<file path="src/rtl/uart_pkg.sv">
// Shared definitions for the UART transmit path.
//
// Contents:
//   BYTE_W       - width of one UART data byte
//   CLKS_PER_BIT - baud divider for 115200 baud from a 10 MHz clock
//   arb_state_e  - encoding of the transmit arbiter FSM
package uart_pkg;

  localparam int BYTE_W       = 8;
  localparam int CLKS_PER_BIT = 87;

  typedef enum logic [1:0] {
    IDLE      = 2'd0,
    LOAD      = 2'd1,
    WAIT_DONE = 2'd2
  } arb_state_e;

endpackage

</file>
<file path="src/rtl/uart_tx_arbiter_if.sv">
// Signal bundle between the application clients, the transmit arbiter and
// the UART TX serializer.
//
// Parameters: NUM_REQ client channels, ID_W bits of grant index.
// Modports:
//   master - the arbiter: consumes client requests and serializer status,
//            drives ack, tx_start/tx_byte, grant status and debug state.
//   slave  - the environment: clients plus serializer.
//
// Handshakes:
//   Client side: req[i] is the valid for byte req_data[8i+7:8i] (with
//   req_last[i]); it must be held with stable data until ack[i] pulses for
//   one cycle, which means the byte was taken. The client shows its next
//   byte (or drops req[i]) from the cycle after ack.
//   Serializer side: tx_busy low is the ready; tx_start pulses for one cycle
//   only while ready, and tx_byte stays valid from that cycle until the next
//   tx_start. tx_done is a one-cycle completion pulse.
interface uart_tx_arbiter_if #(
  parameter int NUM_REQ = 4,
  parameter int ID_W    = 2
);
  import uart_pkg::*;

  logic [NUM_REQ-1:0]        req;
  logic [BYTE_W*NUM_REQ-1:0] req_data;
  logic [NUM_REQ-1:0]        req_last;
  logic [NUM_REQ-1:0]        ack;
  logic                      tx_start;
  logic [BYTE_W-1:0]         tx_byte;
  logic                      tx_busy;
  logic                      tx_done;
  logic                      grant_valid;
  logic [ID_W-1:0]           grant_id;
  logic                      err_timeout;
  arb_state_e                dbg_state;
  logic [ID_W-1:0]           dbg_rr_ptr;

  modport master (
    input  req, req_data, req_last, tx_busy, tx_done,
    output ack, tx_start, tx_byte, grant_valid, grant_id, err_timeout,
           dbg_state, dbg_rr_ptr
  );

  modport slave (
    output req, req_data, req_last, tx_busy, tx_done,
    input  ack, tx_start, tx_byte, grant_valid, grant_id, err_timeout,
           dbg_state, dbg_rr_ptr
  );

endinterface

</file>
<file path="src/rtl/uart_tx_arbiter_rr_pick.sv">
// rr_pick: combinational round-robin selector.
//
// Scans req starting at rr_ptr and moving upward with wrap-around; the first
// set bit wins. rr_ptr must be below NUM_REQ.
//
// Ports:
//   req     in  NUM_REQ  request vector
//   rr_ptr  in  ID_W     highest-priority index for this scan
//   winner  out ID_W     index of the selected requester (0 when none)
//   any_req out 1        at least one request is set
module rr_pick #(
  parameter int NUM_REQ = 4,
  parameter int ID_W    = 2
) (
  input  logic [NUM_REQ-1:0] req,
  input  logic [ID_W-1:0]    rr_ptr,
  output logic [ID_W-1:0]    winner,
  output logic               any_req
);

  always_comb begin
    int              pos;
    logic [ID_W-1:0] idx;
    winner  = '0;
    any_req = 1'b0;
    pos     = 0;
    idx     = '0;
    for (int i = 0; i < NUM_REQ; i++) begin
      pos = int'(rr_ptr) + i;
      if (pos >= NUM_REQ) pos = pos - NUM_REQ;
      idx = ID_W'(pos);
      if (!any_req && req[idx]) begin
        any_req = 1'b1;
        winner  = idx;
      end
    end
  end

endmodule

</file>
<file path="src/rtl/uart_tx_arbiter.sv">
// uart_tx_arbiter: shares one UART TX serializer between NUM_REQ clients
// with round-robin arbitration at packet granularity. The owner keeps the
// serializer until its byte flagged last completes, so packets never
// interleave on the line.
//
// Ports:
//   clk  - system clock
//   rst  - asynchronous active-high reset; release is synchronised inside
//   bus  - uart_tx_arbiter_if.master (client req/data/last/ack, serializer
//          start/byte/busy/done, grant_valid/grant_id, err_timeout, plus
//          dbg_state/dbg_rr_ptr exposing the FSM state and rr pointer)
//
// Optional feature, macro UART_TX_ARB_WDOG_EN: a per-byte watchdog in
// WAIT_DONE. After TIMEOUT_CYCLES cycles without tx_done it sets the sticky
// err_timeout and releases the grant. Without the macro err_timeout is 0 and
// WAIT_DONE waits indefinitely.
module uart_tx_arbiter
  import uart_pkg::*;
#(
  parameter int NUM_REQ        = 4,
  parameter int ID_W           = 2,
  parameter int TIMEOUT_CYCLES = 1024
) (
  input logic               clk,
  input logic               rst,
  uart_tx_arbiter_if.master bus
);

  if (NUM_REQ < 2 || NUM_REQ > 8) begin : g_bad_num_req
    $error("NUM_REQ must be in 2..8");
  end
  if (ID_W < $clog2(NUM_REQ)) begin : g_bad_id_w
    $error("ID_W too narrow for NUM_REQ");
  end
  if (TIMEOUT_CYCLES < 1 || TIMEOUT_CYCLES > 65535) begin : g_bad_timeout
    $error("TIMEOUT_CYCLES must fit the 16-bit watchdog");
  end

  // Reset asserts immediately but releases two clock edges after rst falls,
  // so every flop leaves reset on the same edge.
  logic [1:0] rst_sync_q;
  logic       rst_i;

  always_ff @(posedge clk or posedge rst) begin
    if (rst) rst_sync_q <= 2'b11;
    else     rst_sync_q <= {rst_sync_q[0], 1'b0};
  end
  assign rst_i = rst_sync_q[1];

  // Per-client byte lanes as an array so the owner's byte is a plain index.
  logic [BYTE_W-1:0] data_arr [NUM_REQ];
  for (genvar g = 0; g < NUM_REQ; g++) begin : g_lane
    assign data_arr[g] = bus.req_data[BYTE_W*g +: BYTE_W];
  end

  arb_state_e        state_q, state_d;
  logic [ID_W-1:0]   rr_ptr_q, rr_ptr_d;
  logic [ID_W-1:0]   grant_id_q, grant_id_d;
  logic              grant_valid_q, grant_valid_d;
  logic              tx_start_q, tx_start_d;
  logic [BYTE_W-1:0] tx_byte_q, tx_byte_d;
  logic [NUM_REQ-1:0] ack_q, ack_d;
  logic              last_q, last_d;
  logic [ID_W-1:0]   winner;
  logic              any_req;
`ifdef UART_TX_ARB_WDOG_EN
  logic [15:0]       wdog_q, wdog_d;
  logic              err_q, err_d;
`endif

  rr_pick #(
    .NUM_REQ (NUM_REQ),
    .ID_W    (ID_W)
  ) u_rr_pick (
    .req     (bus.req),
    .rr_ptr  (rr_ptr_q),
    .winner  (winner),
    .any_req (any_req)
  );

  // The client after the one releasing the grant gets first look next time.
  function automatic logic [ID_W-1:0] next_ptr(input logic [ID_W-1:0] id);
    if (id == ID_W'(NUM_REQ - 1)) return '0;
    return id + ID_W'(1);
  endfunction

  always_ff @(posedge clk or posedge rst_i) begin
    if (rst_i) begin
      state_q       <= IDLE;
      rr_ptr_q      <= '0;
      grant_id_q    <= '0;
      grant_valid_q <= 1'b0;
      tx_start_q    <= 1'b0;
      tx_byte_q     <= '0;
      ack_q         <= '0;
      last_q        <= 1'b0;
`ifdef UART_TX_ARB_WDOG_EN
      wdog_q        <= '0;
      err_q         <= 1'b0;
`endif
    end else begin
      state_q       <= state_d;
      rr_ptr_q      <= rr_ptr_d;
      grant_id_q    <= grant_id_d;
      grant_valid_q <= grant_valid_d;
      tx_start_q    <= tx_start_d;
      tx_byte_q     <= tx_byte_d;
      ack_q         <= ack_d;
      last_q        <= last_d;
`ifdef UART_TX_ARB_WDOG_EN
      wdog_q        <= wdog_d;
      err_q         <= err_d;
`endif
    end
  end

  always_comb begin
    state_d       = state_q;
    rr_ptr_d      = rr_ptr_q;
    grant_id_d    = grant_id_q;
    grant_valid_d = grant_valid_q;
    tx_start_d    = 1'b0;
    tx_byte_d     = tx_byte_q;
    ack_d         = '0;
    last_d        = last_q;
`ifdef UART_TX_ARB_WDOG_EN
    wdog_d        = wdog_q;
    err_d         = err_q;
`endif

    case (state_q)
      IDLE: begin
        if (any_req) begin
          grant_id_d    = winner;
          grant_valid_d = 1'b1;
          state_d       = LOAD;
        end
      end

      LOAD: begin
        // A withdrawn request ends the packet even while the serializer is
        // still busy, so a stalled owner cannot hold the line.
        if (!bus.req[grant_id_q]) begin
          grant_valid_d = 1'b0;
          rr_ptr_d      = next_ptr(grant_id_q);
          state_d       = IDLE;
        end else if (!bus.tx_busy) begin
          tx_start_d          = 1'b1;
          ack_d[grant_id_q]   = 1'b1;
          tx_byte_d           = data_arr[grant_id_q];
          last_d              = bus.req_last[grant_id_q];
          state_d             = WAIT_DONE;
`ifdef UART_TX_ARB_WDOG_EN
          wdog_d              = '0;
`endif
        end
      end

      WAIT_DONE: begin
        if (bus.tx_done) begin
          if (last_q) begin
            grant_valid_d = 1'b0;
            rr_ptr_d      = next_ptr(grant_id_q);
            state_d       = IDLE;
          end else begin
            state_d       = LOAD;
          end
        end
`ifdef UART_TX_ARB_WDOG_EN
        else if (wdog_q == 16'(TIMEOUT_CYCLES - 1)) begin
          err_d         = 1'b1;
          grant_valid_d = 1'b0;
          rr_ptr_d      = next_ptr(grant_id_q);
          state_d       = IDLE;
        end else begin
          wdog_d        = wdog_q + 16'd1;
        end
`endif
      end

      default: state_d = IDLE;
    endcase
  end

  assign bus.ack         = ack_q;
  assign bus.tx_start    = tx_start_q;
  assign bus.tx_byte     = tx_byte_q;
  assign bus.grant_valid = grant_valid_q;
  assign bus.grant_id    = grant_id_q;
  assign bus.dbg_state   = state_q;
  assign bus.dbg_rr_ptr  = rr_ptr_q;
`ifdef UART_TX_ARB_WDOG_EN
  assign bus.err_timeout = err_q;
`else
  assign bus.err_timeout = 1'b0;
`endif

endmodule
</file>
<file path="src/flat_wrapper.sv">
// flat-port wrapper written by rule: the top's interface ports become plain ports
module uart_tx_arbiter_flat import uart_pkg::*;
#(
  parameter int NUM_REQ        = 4,
  parameter int ID_W           = 2,
  parameter int TIMEOUT_CYCLES = 1024
)
  (clk, rst, bus_req, bus_req_data, bus_req_last, bus_tx_busy, bus_tx_done, bus_ack, bus_tx_start, bus_tx_byte, bus_grant_valid, bus_grant_id, bus_err_timeout, bus_dbg_state, bus_dbg_rr_ptr);
  uart_tx_arbiter_if #(.NUM_REQ(NUM_REQ), .ID_W(ID_W)) bus_i ();
  input logic clk;
  input logic rst;
  input wire logic [$bits(bus_i.req)-1:0] bus_req;
  input wire logic [$bits(bus_i.req_data)-1:0] bus_req_data;
  input wire logic [$bits(bus_i.req_last)-1:0] bus_req_last;
  input wire logic [$bits(bus_i.tx_busy)-1:0] bus_tx_busy;
  input wire logic [$bits(bus_i.tx_done)-1:0] bus_tx_done;
  output wire logic [$bits(bus_i.ack)-1:0] bus_ack;
  output wire logic [$bits(bus_i.tx_start)-1:0] bus_tx_start;
  output wire logic [$bits(bus_i.tx_byte)-1:0] bus_tx_byte;
  output wire logic [$bits(bus_i.grant_valid)-1:0] bus_grant_valid;
  output wire logic [$bits(bus_i.grant_id)-1:0] bus_grant_id;
  output wire logic [$bits(bus_i.err_timeout)-1:0] bus_err_timeout;
  output wire logic [$bits(bus_i.dbg_state)-1:0] bus_dbg_state;
  output wire logic [$bits(bus_i.dbg_rr_ptr)-1:0] bus_dbg_rr_ptr;
  assign bus_i.req = bus_req;
  assign bus_i.req_data = bus_req_data;
  assign bus_i.req_last = bus_req_last;
  assign bus_i.tx_busy = bus_tx_busy;
  assign bus_i.tx_done = bus_tx_done;
  assign bus_ack = bus_i.ack;
  assign bus_tx_start = bus_i.tx_start;
  assign bus_tx_byte = bus_i.tx_byte;
  assign bus_grant_valid = bus_i.grant_valid;
  assign bus_grant_id = bus_i.grant_id;
  assign bus_err_timeout = bus_i.err_timeout;
  assign bus_dbg_state = bus_i.dbg_state;
  assign bus_dbg_rr_ptr = bus_i.dbg_rr_ptr;
  uart_tx_arbiter #(.NUM_REQ(NUM_REQ), .ID_W(ID_W), .TIMEOUT_CYCLES(TIMEOUT_CYCLES)) u_core (.clk(clk), .rst(rst), .bus(bus_i));
endmodule
</file>
<file path="config.mk">
export PLATFORM = ihp-sg13g2
export DESIGN_NAME = uart_tx_arbiter_flat
export DESIGN_NICKNAME = d
export VERILOG_FILES = /design/src/rtl/uart_pkg.sv /design/src/rtl/uart_tx_arbiter_if.sv /design/src/rtl/uart_tx_arbiter_rr_pick.sv /design/src/rtl/uart_tx_arbiter.sv /design/src/flat_wrapper.sv
export SDC_FILE = /design/constraint.sdc
export NUM_CORES = 1
export LEC_CHECK = 0
export ABC_AREA = 1
export BUFFER_PORTS_ARGS = -buffer_cell sg13g2_buf_2
export CAP_MARGIN = 15
export CORE_ASPECT_RATIO = 0.8
export CORE_MARGIN = 18
export CORE_UTILIZATION = 29
export CTS_BUF_LIST = sg13g2_buf_4
export DETAILED_ROUTE_END_ITERATION = 10
export SYNTH_ARGS = -nofsm -noshare
export SYNTH_HDL_FRONTEND = slang
export SYNTH_SLANG_ARGS = --single-unit
</file>
<file path="constraint.sdc">
create_clock -name clk -period 0.95 [get_ports clk]
set_input_delay 0.0475 -clock clk [delete_from_list [all_inputs] [get_ports clk]]
set_output_delay 0.0475 -clock clk [all_outputs]
set_load 0.005 [all_outputs]
</file>
==> summary.txt, run 1 <==
Outcome -> finished, violations left
Failing checks -> setup timing
Total GRT Usage -> 5.29%
Fill count -> 548
RR Endpoint -> u_core.last_q
HPWL after DPL -> 5360 um
Crit path capture type -> flop
Metal4 WL -> 81 um
PwrDens -> 1370 nW/um^2
Drt total wl -> 6640 um
CTS clock-pin slew for the worst setup and hold paths -> 0.04 ns
Yosys cell types -> 25
Max_cap viols -> 0
CP required -> 1.00 ns
WL Metal2 -> 3800 um
Worst R2R Start -> u_core.bus.grant_id[1]
TNS Setup -> -0.970 ns
Vias in the first global route -> 1,637
Core area -> 8270 sq um
FF-to-FF path depth -> 9
Final hold vios -> 0
Worst slew pin tran -> 0.225 ns
Vias per inst -> 5.04
CTS H-tree lvls -> 2
Worst rel slew slack -> 91.0%
Cts hold-fix bufs -> 0
N_taps -> 0
Gpl congestion -> 0.527
Hold Path End -> u_core.bus.dbg_state[0]
Synth Instances -> 192
Slew Viols, Final -> 0
Worst Setup Slack, final -> -0.0852 ns
Global-route wire length before repair -> 10,100 um
Grt total ovfl -> 0
Critical path startpoint category -> flop
Share of cells above drive strength 1 -> 39.9%
Root buf cell -> buf_4
Vias -> 1,551
Crit Path Category -> reg2reg
FP Rows -> 21
Internal reg-to-reg setup slack -> -0.09 ns
CTS tree -> done
DR WL Metal3 -> 2760 um
IO Pins -> 65
Post-Place Cells -> 290
Sequential area share after synthesis -> 44.5%
Place WS -> -0.126 ns
Hold path depth -> 3
Clock latency on the worst-skew pair -> 0.19 ns
Antenna violations before repair -> 0
Ys Warns -> 1
FF+latch area -> 1130 sq um
Nets -> 353
Final min period -> 1.04 ns
Leakage -> 0.300 uW
DIE AREA -> 16,800 sq um
Syn Nets -> 236
DR iter-0 viols -> 53
# DRC -> 0
RSZ-0062 raised after global routing -> true
Clock sinks -> 23
Routed length per placed instance -> 21.6 um
#FFs+latches synth -> 23
Synthesized area -> 2530 sq um
Drt pass-1 iters -> 4
CTS max path bufs -> 2
Port bufs -> 63
Die Y-Extent -> 120 um
Die X -> 140 um
Largest net degree at the start of global routing -> 9
Clock Skew -> 0.00301 ns
Peak supply drop -> 0.0199 V
Final worst-path cycle share -> 109%
Layout Cells excl Fill -> 308
Max FO, Critical Path -> 5
Area grow syn2layout -> 46.8%
Crit path arrival time -> 1.09 ns
Cts bufs inserted -> 5
Multi-input gate area -> 1290 sq um
Max-fanout violation count -> 0
ANT cells -> 0
Worst hold path class -> in2reg
Hold_sp -> bus_tx_busy
Synthesized area per cell -> 13.2 sq um
Finish-stage setup viols -> 19
FMAX -> 0.966 GHz
Final ANT Viol Nets -> 0
Initial Utilization -> 30.6%
where the power goes:
| part | internal [uW] | switching [uW] |
|---|---|---|
| Sequential | 1810 | 185 |
| Combinational | 1320 | 1350 |
| Clock | 197 | 202 |
cell type report:
cell class	instances	share of cell area, %
Timing Repair Buffer	117	29.1
Multi-Input combinational cell	141	34.7
Clock buffer	5	1.95
Clock inverter	1	0.146
Tie cell	2	0.391
Sequential cell	23	30.5
Inverter	19	3.22
per-stage QoR:
stage	hold WS (ns)	instance area, sq um	util (%)	total power [uW]
after floorplan	0.147	2530	-	3290
after global placement	0.185	3370	40.8	4190
after detailed placement	0.189	3370	40.8	4220
after CTS	0.0398	3600	43.6	4880
after global routing	0.0440	3720	44.9	5460
final	0.0438	3720	44.9	5070
worst max path at each step:
stage,slack [ns],depth (start not counted),start,end
floorplan,0.02,9,u_core.bus.grant_id[0],u_core.bus.tx_byte[0]
global placement,-0.11,10,u_core.bus.dbg_rr_ptr[0],u_core.bus.grant_id[1]
detailed placement,-0.13,7,u_core.bus.grant_id[0],u_core.last_q
CTS,-0.06,8,u_core.bus.grant_id[0],u_core.bus.tx_byte[6]
global route,-0.17,11,u_core.bus.dbg_rr_ptr[0],u_core.bus.grant_id[1]
finish,-0.09,9,u_core.bus.grant_id[1],u_core.last_q
worst max-delay path: stages, from the launching register on:
cell	delay [ns]
dfrbpq_2	0.21
buf_2	0.09
nor2_2	0.07
nand2_2	0.05
nand2_2	0.03
nor2_2	0.04
nor2b_2	0.07
nand2_2	0.12
buf_4	0.12
o21ai_1	0.10
layout by cell type (no fill, tap or decap), drive strengths merged:
| cell | netlist | layout |
|---|---|---|
| tielo | 1 | 1 |
| nor2b | 5 | 5 |
| a22oi | 18 | 18 |
| xnor2 | 1 | 1 |
| nand3b | 1 | 1 |
| a21oi | 1 | 1 |
| buf | 7 | 122 |
| a21o | 1 | 1 |
| tiehi | 1 | 1 |
| inv | 19 | 20 |
| o21ai | 10 | 10 |
| dfrbpq | 23 | 23 |
| xor2 | 1 | 1 |
| and2 | 9 | 9 |
| nand2 | 64 | 64 |
| nor3 | 1 | 1 |
| nand3 | 7 | 7 |
| nand4 | 1 | 1 |
| nor2 | 21 | 21 |
synthesized netlist by cell type:
cell      number  area [sq um]
a21o_1         1          12.7
a21oi_1        1          9.07
a22oi_1       18           195
and2_1         9          81.6
buf_1          4          29.0
buf_4          2          29.0
buf_8          1          23.6
dfrbpq_1      23          1130
inv_1         18          98.0
inv_2          1          7.26
nand2_1       62           450
nand2_2        2          21.8
nand3_1        7          63.5
nand3b_1       1          12.7
nand4_1        1          10.9
nor2_1        17           123
nor2_2         4          43.5
nor2b_1        4          36.3
nor2b_2        1          12.7
nor3_1         1          9.07
o21ai_1       10          90.7
tiehi          1          7.26
tielo          1          7.26
xnor2_1        1          14.5
xor2_1         1          14.5
state kept, by name, summed over array words and instances (netlist names):
name and flops:
u_core.last_q 1, u_core.bus.dbg_rr_ptr 2, u_core.bus.dbg_state 2, u_core.bus.tx_byte 8
u_core.bus.ack 4, u_core.bus.grant_valid 1, u_core.rst_sync_q 2, u_core.bus.tx_start 1
u_core.bus.grant_id 2
what timing repair did:
| item | 4_1_cts | 5_1_grt |
|---|---|---|
| endpoints found under the hold margin | 0 | 0 |
| gates cloned | 0 | 0 |
| resized for setup | 25 | 21 |
| setup buffers | 9 | 4 |
| endpoints found under the setup margin | 21 | 21 |
| pin swaps | 12 | 12 |
routing by layer:
metal	up-vias	share of wire [%]	GRT usage (%)
Metal4	0	1.2	0
Metal2	668	57	13.4
Metal1	867	-	-
Metal3	16	42	8.38
Metal5	-	0	0
logic make-up (layout without fill, tap and decap cells):
kind of cell,Yosys count,after routing,share of synthesized area (%)
AOI/OAI and AO/OA,30,30,12.2
buffers and inverters,26,142,7.39
other,2,2,0.574
DFF,23,23,44.5
and+or+nand+nor,109,109,34.2
xor gates and xnor gates,2,2,1.15
Power figures use the tool's default switching activity.
==> run 2: changes to the inputs <==
- MAX_ROUTING_LAYER: not set -> Metal4
- PLACE_DENSITY: not set -> 0.58
==> summary.txt, run 2 (same netlist as run 1, synthesis figures left out) <==
CTS max path bufs -> 2
Global-route wire length before repair -> 10,200 um
Gpl congestion -> 0.640
DR iter-0 viols -> 65
Placed cell area -> 3400 sq um
Place WS -> -0.116 ns
Total design power -> 5070 uW
HPWL after DPL -> 5350 um
Final min period -> 1.02 ns
CTS clock-pin slew for the worst setup and hold paths -> 0.05 ns
Area grow syn2layout -> 46.5%
Crit Path Category -> reg2reg
Clock sinks -> 23
Grt total ovfl -> 0
Drt total wl -> 6690 um
Core area -> 8270 sq um
Crit path arrival time -> 1.10 ns
Largest net degree at the start of global routing -> 9
Vias in the first global route -> 1,679
Worst rel slew slack -> 92.9%
TNS Setup -> -0.601 ns
Root buf cell -> buf_4
Nets -> 351
Peak supply drop -> 0.0157 V
Port bufs -> 63
CTS H-tree lvls -> 2
FP Rows -> 21
Hold path depth -> 3
Worst Setup Slack, final -> -0.0678 ns
Share of cells above drive strength 1 -> 37.9%
Worst slew pin tran -> 0.178 ns
Outcome -> finished, violations left
Crit path capture type -> flop
Cts bufs inserted -> 5
Slew Viols, Final -> 0
Max_cap viols -> 0
ANT cells -> 0
Routed length per placed instance -> 21.9 um
Clock Skew -> 0.00669 ns
Critical path startpoint category -> flop
Final ANT Viol Nets -> 0
Drt pass-1 iters -> 4
Most common cell after layout, fill and taps aside -> buf_2
CTS tree -> done
Die Y-Extent -> 120 um
Final hold vios -> 0
FF-to-FF path depth -> 10
RSZ-0062 raised after global routing -> true
Most frequent cells in the layout -> 71 x buf_2, 52 x nand2_1, 35 x buf_1, 20 x dfrbpq_1, 18 x a22oi_1
PwrDens -> 1370 nW/um^2
N_taps -> 0
Vias per inst -> 5.10
Leakage -> 0.306 uW
Clock latency on the worst-skew pair -> 0.19 ns
DIE AREA -> 16,800 sq um
Vias -> 1,561
Final worst-path cycle share -> 107%
Finish-stage setup viols -> 16
# DRC -> 0
Failing checks -> setup timing
Die X -> 140 um
Max FO, Critical Path -> 5
Design Area, Final -> 3710 sq um
IO Pins -> 65
Antenna violations before repair -> 0
Max-fanout violation count -> 0
Initial Utilization -> 30.6%
FMAX -> 0.983 GHz
CP required -> 1.03 ns
Worst hold path class -> in2reg
Total GRT Usage -> 7.48%
Largest register FFs -> 8
run 2: cell types whose count changed in the layout (fill, tap and decap cells not counted), sizes merged:
cell	previous run	this run
buf	122	120
run 2: layout make-up:
type / instances / area, sq um
fill: 528 / 4560
clock buffer: 5 / 72.6
tie: 2 / 14.5
timing repair buffer: 115 / 1100
inverter: 19 / 112
sequential: 23 / 1130
clock inverter: 1 / 5.44
multi-input combinational: 141 / 1270
run 2: routing by layer:
metal   share of wire (%)  routed length (um)  GRT usage, %
Metal2                 53                3520          12.4
Metal3                 46                3100          9.39
Metal4                1.0                  70             0
Metal5                  0                   0             -
run 2: final timing paths:
kind / start / end / slack, ns
max in group asynchronous: u_core.rst_sync_q[1] / u_core.bus.dbg_rr_ptr[0] / 0.32
worst max register to register: u_core.bus.dbg_rr_ptr[0] / u_core.bus.grant_id[1] / -0.07
worst min register to register: u_core.rst_sync_q[0] / u_core.rst_sync_q[1] / 0.19
worst max-delay path: u_core.bus.dbg_rr_ptr[0] / u_core.bus.grant_id[1] / -0.07
worst min-delay path: bus_tx_busy / u_core.bus.dbg_state[0] / 0.02
min in group asynchronous: rst / u_core.rst_sync_q[1] / 0.08
run 2: worst max-delay path, cell delays in order (launching register included):
cell and delay (ns):
dfrbpq_2 0.24, buf_2 0.10, xnor2_1 0.12, buf_2 0.12, nor2_2 0.04, nand2_1 0.04
nand2_1 0.05, nor2_1 0.06, nand2_1 0.06, nor2b_1 0.06, nor2b_1 0.03
run 2: through the flow:
step	hold slack, ns	instances	utilization (%)
4_1_cts	0.0152	300	43.4
2_1_floorplan	0.147	192	-
3_3_place_gp	0.186	289	41.2
5_1_grt	0.0459	306	44.8
6_report	0.0234	306	44.8
3_5_place_dp	0.189	289	41.2
run 2: report_power, final:
group          internal (uW)  switching, uW  total, uW
Sequential              1810            169       1980
Clock                    197            213        411
Combinational           1360           1320       2680
Total                   3370           1700       5070
run 2: what timing repair did:
action	4_1_cts	5_1_grt
gates resized for setup	22	13
endpoints found under the setup margin	21	21
pin swaps	14	6
setup buffers	5	6
hold buffers	0	0
==> run 3: changes to the inputs <==
--- a/config.mk
+++ b/config.mk
@@ -17,2 +17,3 @@
 export PLACE_DENSITY = 0.58
+export SLEW_MARGIN = 30
 export SYNTH_ARGS = -nofsm -noshare
--- a/constraint.sdc
+++ b/constraint.sdc
@@ -3,2 +3,2 @@
 set_output_delay 0.0475 -clock clk [all_outputs]
-set_load 0.005 [all_outputs]
+set_load 0.02 [all_outputs]
==> summary.txt, run 3 (same netlist as run 1, synthesis figures left out) <==
Critical path's largest stage delay -> 0.22 ns
CP required -> 1.03 ns
Die Y-Extent -> 120 um
Clock latency on the worst-skew pair -> 0.19 ns
Worst Path Buf+Inv -> 4
FF+latch area -> 1130 sq um
Cell mode on critical path -> nand2_2
Most common cell after layout, fill and taps aside -> buf_2
N_taps -> 0
Worst hold path class -> in2reg
Gpl congestion -> 0.654
Worst Setup Slack, final -> -0.0609 ns
Cts hold-fix bufs -> 0
FP Rows -> 21
Max FO, Critical Path -> 8
Max_cap viols -> 0
Worst hold slack -> 0.0362 ns
Crit path arrival time -> 1.09 ns
Worst slew pin tran -> 0.228 ns
Most frequent cells in the layout -> 68 x buf_2, 50 x nand2_1, 33 x buf_1, 20 x dfrbpq_1
Slew Viols, Final -> 0
Vias -> 1,554
Crit-path leading delay family -> simple AND/OR/NAND/NOR gates
Place WS -> -0.0785 ns
Antenna violations before repair -> 0
Slowest stage cell, crit path -> dfrbpq_2
FMAX -> 0.989 GHz
Grt total ovfl -> 0
Crit Path Category -> reg2reg
Leakage -> 0.309 uW
Critical path startpoint category -> flop
CTS tree -> done
CTS max path bufs -> 2
Drt pass-1 iters -> 4
Failing checks -> setup timing
DIE AREA -> 16,800 sq um
Sequence of cells on the critical path -> inv_2, nor2_2, nand2_2, nand2_2, nor2_2, nor2b_2, nand2_2, buf_8, buf_1, inv_2
Finish-stage setup viols -> 19
Vias in the first global route -> 1,581
Routed length per placed instance -> 22.2 um
Clock sinks -> 23
Area grow syn2layout -> 44.1%
Max-fanout violation count -> 0
Final min period -> 1.01 ns
Placed cell area -> 3330 sq um
Clock Skew -> 0.00473 ns
Port bufs -> 63
IO Pins -> 65
# DRC -> 0
DR iter-0 viols -> 69
HPWL after DPL -> 5230 um
Root buf cell -> buf_4
FF-to-FF path depth -> 10
Outcome -> finished, violations left
Hold path depth -> 3
Cts bufs inserted -> 5
Design Area, Final -> 3650 sq um
PwrDens -> 1410 nW/um^2
Crit path capture type -> flop
RSZ-0062 raised after global routing -> true
Final hold vios -> 0
Global-route wire length before repair -> 10,100 um
ANT cells -> 0
Fill count -> 531
CTS clock-pin slew for the worst setup and hold paths -> 0.05 ns
CTS H-tree lvls -> 2
Initial Utilization -> 30.6%
Final ANT Viol Nets -> 0
Share of cells above drive strength 1 -> 37.9%
Final worst-path cycle share -> 106%
Largest net degree at the start of global routing -> 9
Critical path depth -> 10
Core area -> 8270 sq um
Vias per inst -> 5.16
Total GRT Usage -> 7.53%
Worst rel slew slack -> 90.9%
TNS Setup -> -0.619 ns
Nets -> 344
Drt total wl -> 6670 um
Die X -> 140 um
Peak supply drop -> 0.0112 V
Largest register FFs -> 8
Multi-input gate area -> 1280 sq um
==> run 3: cell count changes in the layout (fill, tap and decap cells not counted), sizes merged <==
cell	before	now
inv	20	22
buf	120	113
==> run 3: timing repair <==
action                     4_1_cts  5_1_grt
pin swaps                       17        5
resized for setup               23        9
setup endpoints to repair       20       21
setup buffers                   13        3
==> run 3: path summary, 6_finish.rpt <==
check	start	to	slack [ns]
max	u_core.bus.grant_id[1]	u_core.bus.tx_start	-0.06
min	bus_tx_busy	u_core.bus.dbg_state[0]	0.04
max reg2reg	u_core.bus.grant_id[1]	u_core.bus.tx_start	-0.06
min reg2reg	u_core.rst_sync_q[0]	u_core.rst_sync_q[1]	0.20
max in group asynchronous	u_core.rst_sync_q[1]	u_core.bus.grant_id[1]	0.29
min in group asynchronous	rst	u_core.rst_sync_q[1]	0.07
==> run 3: per-layer routing <==
layer   up-vias  GRT usage (%)  wire [um]
Metal5        -              -          0
Metal4        0              0         97
Metal3       24           8.76       3060
Metal2      679           13.4       3510
Metal1      851              -          -
==> run 3: worst register-to-register path, stage delays in order (launching register included) <==
cell	delay (ns)
dfrbpq_2	0.22
inv_2	0.04
nor2_2	0.08
nand2_2	0.07
nand2_2	0.04
nor2_2	0.03
nor2b_2	0.06
nand2_2	0.14
buf_8	0.13
buf_1	0.08
inv_2	0.02
==> run 3: stage by stage <==
step | cells | utilization (%) | power, uW
after CTS | 298 | 43.5 | 5050
final | 301 | 44.1 | 5150
after global placement | 279 | 40.3 | 4380
after floorplan | 192 | - | 3470
after global routing | 301 | 44.1 | 5520
after detailed placement | 279 | 40.3 | 4390
==> run 3: power by group <==
part           internal, uW  total, uW  switching (uW)
Clock                   204        415             211
Combinational          1240       2730            1500
Sequential             1810       2000             184
Total                  3260       5150            1890
==> run 3: cell type report <==
class                      count  area share (%)
clock buffer                   5            1.99
sequential                    23            31.0
clock inverter                 3           0.448
inverter                      19            3.13
tie                            2           0.398
timing repair buffer         108            28.0
multi-input combinational    141            35.0
